--- src/rtl/flex_dtack_watchdog.sv ---
// flex_dtack_watchdog: forwards slave acknowledges and terminates unanswered bus cycles with an error pattern
`ifndef BB_ADDR_BUS_WIDTH
`define BB_ADDR_BUS_WIDTH 16
`endif
module flex_dtack_watchdog #(
  parameter int addr_bus_width = `BB_ADDR_BUS_WIDTH,
  parameter int data_bus_width = 16,
  parameter int timeout_cycles = 32,
  parameter logic [15:0] timeout_pattern = 16'hDEAD
) (
  input  logic                      clock,
  input  logic                      reset,
  input  logic [addr_bus_width-1:0] addr,
  input  logic                      sec_addr_strobe,
  input  logic                      rd_active,
  input  logic                      wr_active,
  input  logic                      slave_dtack,
  input  logic [data_bus_width-1:0] slave_data,
  input  logic                      clear_err,
  output logic                      master_dtack,
  output logic [data_bus_width-1:0] master_data,
  output logic                      busy,
  output logic                      timeout_flag,
  output logic [7:0]                err_count,
  output logic [addr_bus_width-1:0] err_addr
);
  localparam int cw = $clog2(timeout_cycles + 1);
  localparam logic [cw-1:0] last_cnt = cw'(timeout_cycles - 1);
  localparam logic [data_bus_width-1:0] pattern = data_bus_width'(timeout_pattern);
  typedef enum logic [1:0] {IDLE, WAIT, DONE} state_t;
  state_t state;
  logic [cw-1:0] cnt;
  logic [addr_bus_width-1:0] cyc_addr;
  logic cyc_rd;
  // cycle tracking: acknowledge beats abort, abort beats timeout; clear_err lands before a coincident timeout
  always_ff @(posedge clock) begin
    if (reset) begin
      state        <= IDLE;
      cnt          <= '0;
      cyc_addr     <= '0;
      cyc_rd       <= 1'b0;
      master_dtack <= 1'b0;
      master_data  <= '0;
      busy         <= 1'b0;
      timeout_flag <= 1'b0;
      err_count    <= '0;
      err_addr     <= '0;
    end else begin
      master_dtack <= 1'b0;
      if (clear_err) begin
        timeout_flag <= 1'b0;
        err_count    <= '0;
      end
      case (state)
        IDLE: if (sec_addr_strobe && (rd_active || wr_active)) begin
          state    <= WAIT;
          busy     <= 1'b1;
          cyc_addr <= addr;
          cyc_rd   <= rd_active;
          cnt      <= '0;
        end
        WAIT: if (slave_dtack) begin
          master_dtack <= 1'b1;
          master_data  <= cyc_rd ? slave_data : master_data;
          state        <= DONE;
        end else if (!sec_addr_strobe) begin
          state <= IDLE;
          busy  <= 1'b0;
        end else if (cnt == last_cnt) begin
          master_dtack <= 1'b1;
          master_data  <= cyc_rd ? pattern : master_data;
          timeout_flag <= 1'b1;
          err_count    <= clear_err ? 8'd1 : err_count + {7'd0, err_count != 8'hFF};
          err_addr     <= cyc_addr;
          state        <= DONE;
        end else begin
          cnt <= cnt + 1'b1;
        end
        DONE: if (!sec_addr_strobe && !rd_active && !wr_active) begin
          state <= IDLE;
          busy  <= 1'b0;
        end
        default: begin
          state <= IDLE;
          busy  <= 1'b0;
        end
      endcase
    end
  end
endmodule

--- config.mk ---
export PLATFORM = ihp-sg13g2
export DESIGN_NAME = flex_dtack_watchdog
export DESIGN_NICKNAME = d
export VERILOG_FILES = /design/src/rtl/flex_dtack_watchdog.sv
export SDC_FILE = /design/constraint.sdc
export NUM_CORES = 1
export LEC_CHECK = 0
export BUFFER_PORTS_ARGS = -buffer_cell sg13g2_buf_2
export CAP_MARGIN = 20
export CORE_MARGIN = 17
export CORE_UTILIZATION = 30
export DETAILED_ROUTE_END_ITERATION = 10
export GPL_TIMING_DRIVEN = 0
export PLACE_DENSITY = 0.52
export SKIP_CTS_REPAIR_TIMING = 1
export SLEW_MARGIN = 25
export SYNTH_ARGS = -nofsm -noshare
export SYNTH_HDL_FRONTEND = slang
export SYNTH_SLANG_ARGS = --single-unit
--- constraint.sdc ---
create_clock -name clock -period 1.5 [get_ports clock]
set_input_delay 0.225 -clock clock [delete_from_list [all_inputs] [get_ports clock]]
set_output_delay 0.225 -clock clock [all_outputs]
set_load 0.02 [all_outputs]
==> results of run 1 <==
## critical path, delay by kind of cell (launching register included)
family	cells	cell delay, ps
buffers and inverters	6	640
and+or+nand+nor	3	390
AOI/OAI and AO/OA	1	60
DFF	1	200
## final timing paths
path	to	slack, ps	cells after the start
min	cyc_addr[11]	110	3
max reg2reg	err_addr[8]	90	10
max	err_addr[8]	90	10
min reg2reg	err_addr[11]	290	2
## metal layers
layer   wire [um]  part of all wire [%]  up-vias
Metal2       7360                    59     1178
Metal5          0                     0        -
Metal4         48                  0.38        0
Metal3       5160                    41       20
Metal1          -                     -     1543
## synth_stat cells (all sizes together)
master | number | area [um2]
a22oi | 7 | 75.9
nand3 | 12 | 109
nor3 | 6 | 54.4
o21ai | 5 | 45.4
a21o | 5 | 63.5
inv | 29 | 158
or2 | 3 | 27.2
and3 | 3 | 38.1
nand2b | 4 | 36.3
tiehi | 1 | 7.26
and4 | 3 | 43.5
a221oi | 13 | 189
nor2b | 7 | 74.4
mux2 | 6 | 109
buf | 24 | 258
nor2 | 8 | 58.1
nand2 | 73 | 530
nand3b | 1 | 12.7
and2 | 10 | 90.7
or3 | 2 | 25.4
a21oi | 50 | 454
nor4 | 2 | 32.7
nand4 | 5 | 54.4
dfrbpq | 68 | 3330
## power by group
part	switching, uW	internal (uW)	total [uW]
clock network	665	1620	2280
logic	124	81.1	205
registers	15.1	2510	2520
total	804	4210	5010
## registers in the layout, summed over array words and instances, names as in the netlist
register and flops:
err_addr 16, state 2, master_data 16, busy 1, cyc_addr 16, cyc_rd 1, master_dtack 1, timeout_flag 1
cnt 6, err_count 8
## through the flow
| step | total power, uW | cells |
|---|---|---|
| finish | 5010 | 545 |
| global route | 5150 | 545 |
| CTS | 5050 | 542 |
| detailed placement | 2750 | 513 |
| global placement | 2730 | 495 |
| floorplan | 2660 | 414 |
## cell type report
cell class	count	share of cell area, %
Sequential cell	68	41.2
Multi-Input combinational cell	225	26.3
Timing Repair Buffer	102	11.1
Clock buffer	17	9.27
Tie cell	68	6.11
Buffer	24	3.19
Inverter	29	1.95
Clock inverter	12	0.808
## kinds of logic (layout without fill, tap and decap cells)
logic type | Yosys count | after routing | share of synthesized area (%)
compound gates | 80 | 80 | 14.1
buf+inv | 53 | 184 | 7.07
flops | 68 | 68 | 56.7
mux | 6 | 6 | 1.85
other cells | 1 | 68 | 0.124
simple gates | 139 | 139 | 20.2
==> impl_metrics.py, run 1 <==
metrics = {
    "status": {
        "status": "finished, violations left",
        "violations": "max-fanout violations",
    },
    "synthesis": {
        "synthesis.area_mm2": 0.00588,
        "synth_seq_cells": 68,
        "yosysWarnings": 1,
        "syn_inst": 347,
        "ys_types": 29,
        "avgSynthCellArea_um2": 16.9,
        "ys_seq_area_share_pct": 56.7,
    },
    "route": {
        "detail-route-antenna-nets": 0,
        "drc": 0,
        "dr.pass1.iters": 4,
        "finalWirelength_um": 12600,
        "routed_via_density": 5.03,
        "dr.first_iter.drc_count": 113,
        "wl_per_cell_um": 23.1,
        "dr_total_vias": 2741,
    },
    "clocking": {
        "path_clk_slew_ps": 30,
        "clock_sinks": 68,
        "clock_latency_ps": 290,
        "cts_tree": "built",
        "clockBufferDepth": 2,
        "numCtsBuffers": 17,
        "root_buffer": "buf_8",
        "htreeDepth": 4,
    },
    "worst_setup_path": {
        "cp-end-kind": "flop",
        "arrival_ps": 1580,
        "slowest_delay_ps": 200,
        "cp_max_fo": 8,
        "cp_slowest_cell": "dfrbpq_2",
        "startpoint": "state[0]",
        "critPathMostFrequentCell": "buf_4",
        "worstSetupPathType": "reg2reg",
        "crit_path_start_kind": "flop",
        "crit_chain": "nor2b_2, buf_8, buf_2, nand4_1, buf_4, buf_4, buf_4, buf_2, nand2_1, a21oi_1",
        "r2r_start": "state[0]",
        "cp_data_required_time_ps": 1670,
    },
    "grt": {
        "use_metal4_pct": 0,
        "grt_pass1_vias": 2957,
        "grt_overflow": 0,
        "gr-usage-metal2_pct": 15.3,
        "grt_pass1_wl_um": 19500,
        "grt_max_degree": 17,
        "grt_usage_pct": 5.79,
        "grt_use_metal3_pct": 8.62,
        "antenna_found_initial": 0,
        "busiest_layer": "Metal2",
    },
    "cells_and_area": {
        "seqCellArea_mm2": 0.00333,
        "most-common-layout-cells": "buf_2, nand2_1, tiehi, dfrbpq_1, a21oi_1",
        "drive_above_1_share_pct": 21.5,
        "area_delta_synth_final_pct": 37.5,
        "final_common_cell": "buf_2",
        "nNetsFinal": 574,
        "multi_input_area_mm2": 0.00213,
        "nFillCells": 1190,
        "fin_util_pct": 42.5,
        "final_cell_area_mm2": 0.00808,
        "num_antenna_cells": 0,
    },
    "floorplanning": {
        "fp.dieArea_mm2": 0.0303,
        "rows": 36,
        "die_x_um": 174,
        "core_mm2": 0.0190,
        "tap_cells": 0,
        "start_util_pct": 30.9,
        "chipHeight_um": 174,
        "ioPinCount": 82,
    },
    "placement": {
        "dp_slack_ps": -218,
        "globalplace.congestion": 0.487,
        "placed_area_mm2": 0.00723,
        "numPortBuffers": 81,
        "hpwlAfterDp_um": 9960,
    },
    "power": {
        "power_per_cell_area_mw_per_mm2": 620,
        "ir_drop_uv": 4890,
        "p_leak_uw": 0.722,
    },
    "sta": {
        "fin_crit_ps": 1410,
        "setup_violations": 0,
        "drv_fanout": 1,
        "finalHoldViolCount": 0,
        "timing.slew.headroom_pct": 91.6,
        "finClkSkew_ps": 4.51,
        "tightest_slew_ps": 211,
        "setup_ws_ps": 87.6,
        "final_max_slew_viol_count": 0,
        "hold_ws_ps": 105,
        "clock.fmax_mhz": 708,
        "period_share_pct": 94.2,
        "tns_ps": 0,
    },
    "min_path": {
        "holdCritPathClass": "in2reg",
        "worstHoldStart": "addr[11]",
    },
    "job": {
        "maxCapViolations": 0,
    },
}
Power figures use the tool's default switching activity.
==> run 2, diff against run 1 <==
--- a/config.mk
+++ b/config.mk
@@ -6,7 +6,8 @@
 export NUM_CORES = 1
 export LEC_CHECK = 0
 export BUFFER_PORTS_ARGS = -buffer_cell sg13g2_buf_2
-export CAP_MARGIN = 20
+export CAP_MARGIN = 25
+export CORE_ASPECT_RATIO = 1.4
 export CORE_MARGIN = 17
 export CORE_UTILIZATION = 30
 export DETAILED_ROUTE_END_ITERATION = 10
==> impl_metrics.py, run 2 (synthesis gave the netlist of run 1 again) <==
metrics = {
    "sta": {
        "setup_ws_ps": 94.4,
        "finalHoldViolCount": 0,
        "tightest_slew_ps": 213,
        "clock.fmax_mhz": 711,
        "final_max_slew_viol_count": 0,
        "period_share_pct": 93.7,
        "drv_fanout": 1,
        "fin_crit_ps": 1410,
        "timing.slew.headroom_pct": 91.5,
        "setup_violations": 0,
        "finClkSkew_ps": 12.7,
    },
    "route": {
        "metal2_length_um": 7700,
        "drc": 0,
        "routed.top_layer": "Metal5",
        "wl_metal4_um": 149,
        "routed-wl-metal3_um": 4930,
        "dr.first_iter.drc_count": 120,
        "dr_total_vias": 2831,
        "dr.pass1.iters": 4,
        "routed_via_density": 5.19,
        "finalWirelength_um": 12800,
        "detail-route-antenna-nets": 0,
        "wl_per_cell_um": 23.5,
    },
    "worst_setup_path": {
        "reg2reg_depth": 8,
        "cp_max_fo": 8,
        "startpoint": "state[0]",
        "r2r_start": "state[0]",
        "cp_data_required_time_ps": 1680,
        "r2r_end": "err_count[6]",
        "arrival_ps": 1580,
        "crit_path_start_kind": "flop",
        "reg2reg_setup_slack_ps": 90,
        "cp-end-kind": "flop",
        "worstSetupPathType": "reg2reg",
    },
    "grt": {
        "grt_overflow": 0,
        "grt_usage_pct": 5.93,
        "antenna_found_initial": 0,
        "grt_max_degree": 17,
        "grt_pass1_vias": 2940,
        "grt_pass1_wl_um": 19500,
    },
    "cells_and_area": {
        "nNetsFinal": 574,
        "drive_above_1_share_pct": 21.3,
        "area_delta_synth_final_pct": 37.4,
        "most-common-layout-cells": "buf_2, nand2_1, tiehi, dfrbpq_1, a21oi_1",
        "top_regs": "cyc_addr: 16 flops, err_addr: 16 flops, master_data: 16 flops",
        "num_antenna_cells": 0,
        "final_common_cell": "buf_2",
        "final_cell_area_mm2": 0.00808,
        "fin_util_pct": 42.3,
    },
    "placement": {
        "hpwlAfterDp_um": 10200,
        "dp_slack_ps": -180,
        "placed_area_mm2": 0.00723,
        "numPortBuffers": 81,
        "globalplace.congestion": 0.499,
    },
    "floorplanning": {
        "ioPinCount": 82,
        "chipHeight_um": 200,
        "fp.dieArea_mm2": 0.0304,
        "core_mm2": 0.0191,
        "tap_cells": 0,
        "rows": 43,
        "start_util_pct": 30.7,
        "die_x_um": 152,
    },
    "status": {
        "status": "finished, violations left",
        "violations": "max-fanout violations",
    },
    "power": {
        "ir_drop_uv": 23500,
        "power_uw": 5010,
        "power_per_cell_area_mw_per_mm2": 620,
        "p_leak_uw": 0.728,
    },
    "clocking": {
        "path_clk_slew_ps": 30,
        "cts_tree": "built",
        "htreeDepth": 4,
        "clock_latency_ps": 300,
        "clockBufferDepth": 2,
        "root_buffer": "buf_8",
        "numCtsBuffers": 17,
        "clock_sinks": 68,
    },
    "job": {
        "maxCapViolations": 0,
    },
    "min_path": {
        "min_to": "master_data[7]",
        "worstHoldStart": "slave_data[7]",
        "min_path_cells": 3,
        "holdCritPathClass": "in2reg",
    },
}
## run 2: cell count changes in the layout (fill, tap and decap cells not counted)
cell     before  now
nand2_2       1    0
nand2_1      72   73
## run 2: how the worst max path moves through the flow
stage,end,slack [ps],depth (start not counted)
after CTS,err_addr[11],-190,10
after floorplan,err_count[6],380,6
after global placement,err_count[6],150,6
after global routing,err_count[6],-4,8
final,err_count[6],90,8
after detailed placement,err_addr[11],-180,10
## run 2: cell type report
cell class / count / area [um2]
multi-input combinational: 225 / 2120
clock buffer: 17 / 749
fill: 1210 / 11000
clock inverter: 12 / 65.3
sequential: 68 / 3330
inverter: 29 / 158
timing repair buffer: 102 / 898
tie: 68 / 494
buffer: 24 / 258
## run 2: stage by stage
step | hold slack (ps) | std cells | TNS (ps)
after global routing | 57.0 | 545 | -4.31
after floorplan | 273 | 414 | 0
after CTS | 90.4 | 542 | -1940
after detailed placement | 287 | 513 | -3180
final | 102 | 545 | 0
after global placement | 279 | 495 | 0
## run 2: worst max-delay path, stage by stage (launching register included)
cell and delay (ps):
dfrbpq_2 200, nor2b_2 130, buf_8 90, buf_2 110
nand4_1 160, buf_4 120, buf_2 120, nor4_2 170
mux2_1 190
## run 2: layer usage
| layer | vias up | track usage [%] |
|---|---|---|
| Metal3 | 27 | 8.26 |
| Metal2 | 1249 | 16.6 |
| Metal4 | 2 | 0 |
| Metal1 | 1553 | - |
| Metal5 | - | 0 |
## run 2: power breakdown
part	switching, uW	internal (uW)
sequential	15.3	2510
combinational	125	81.1
clock	661	1620
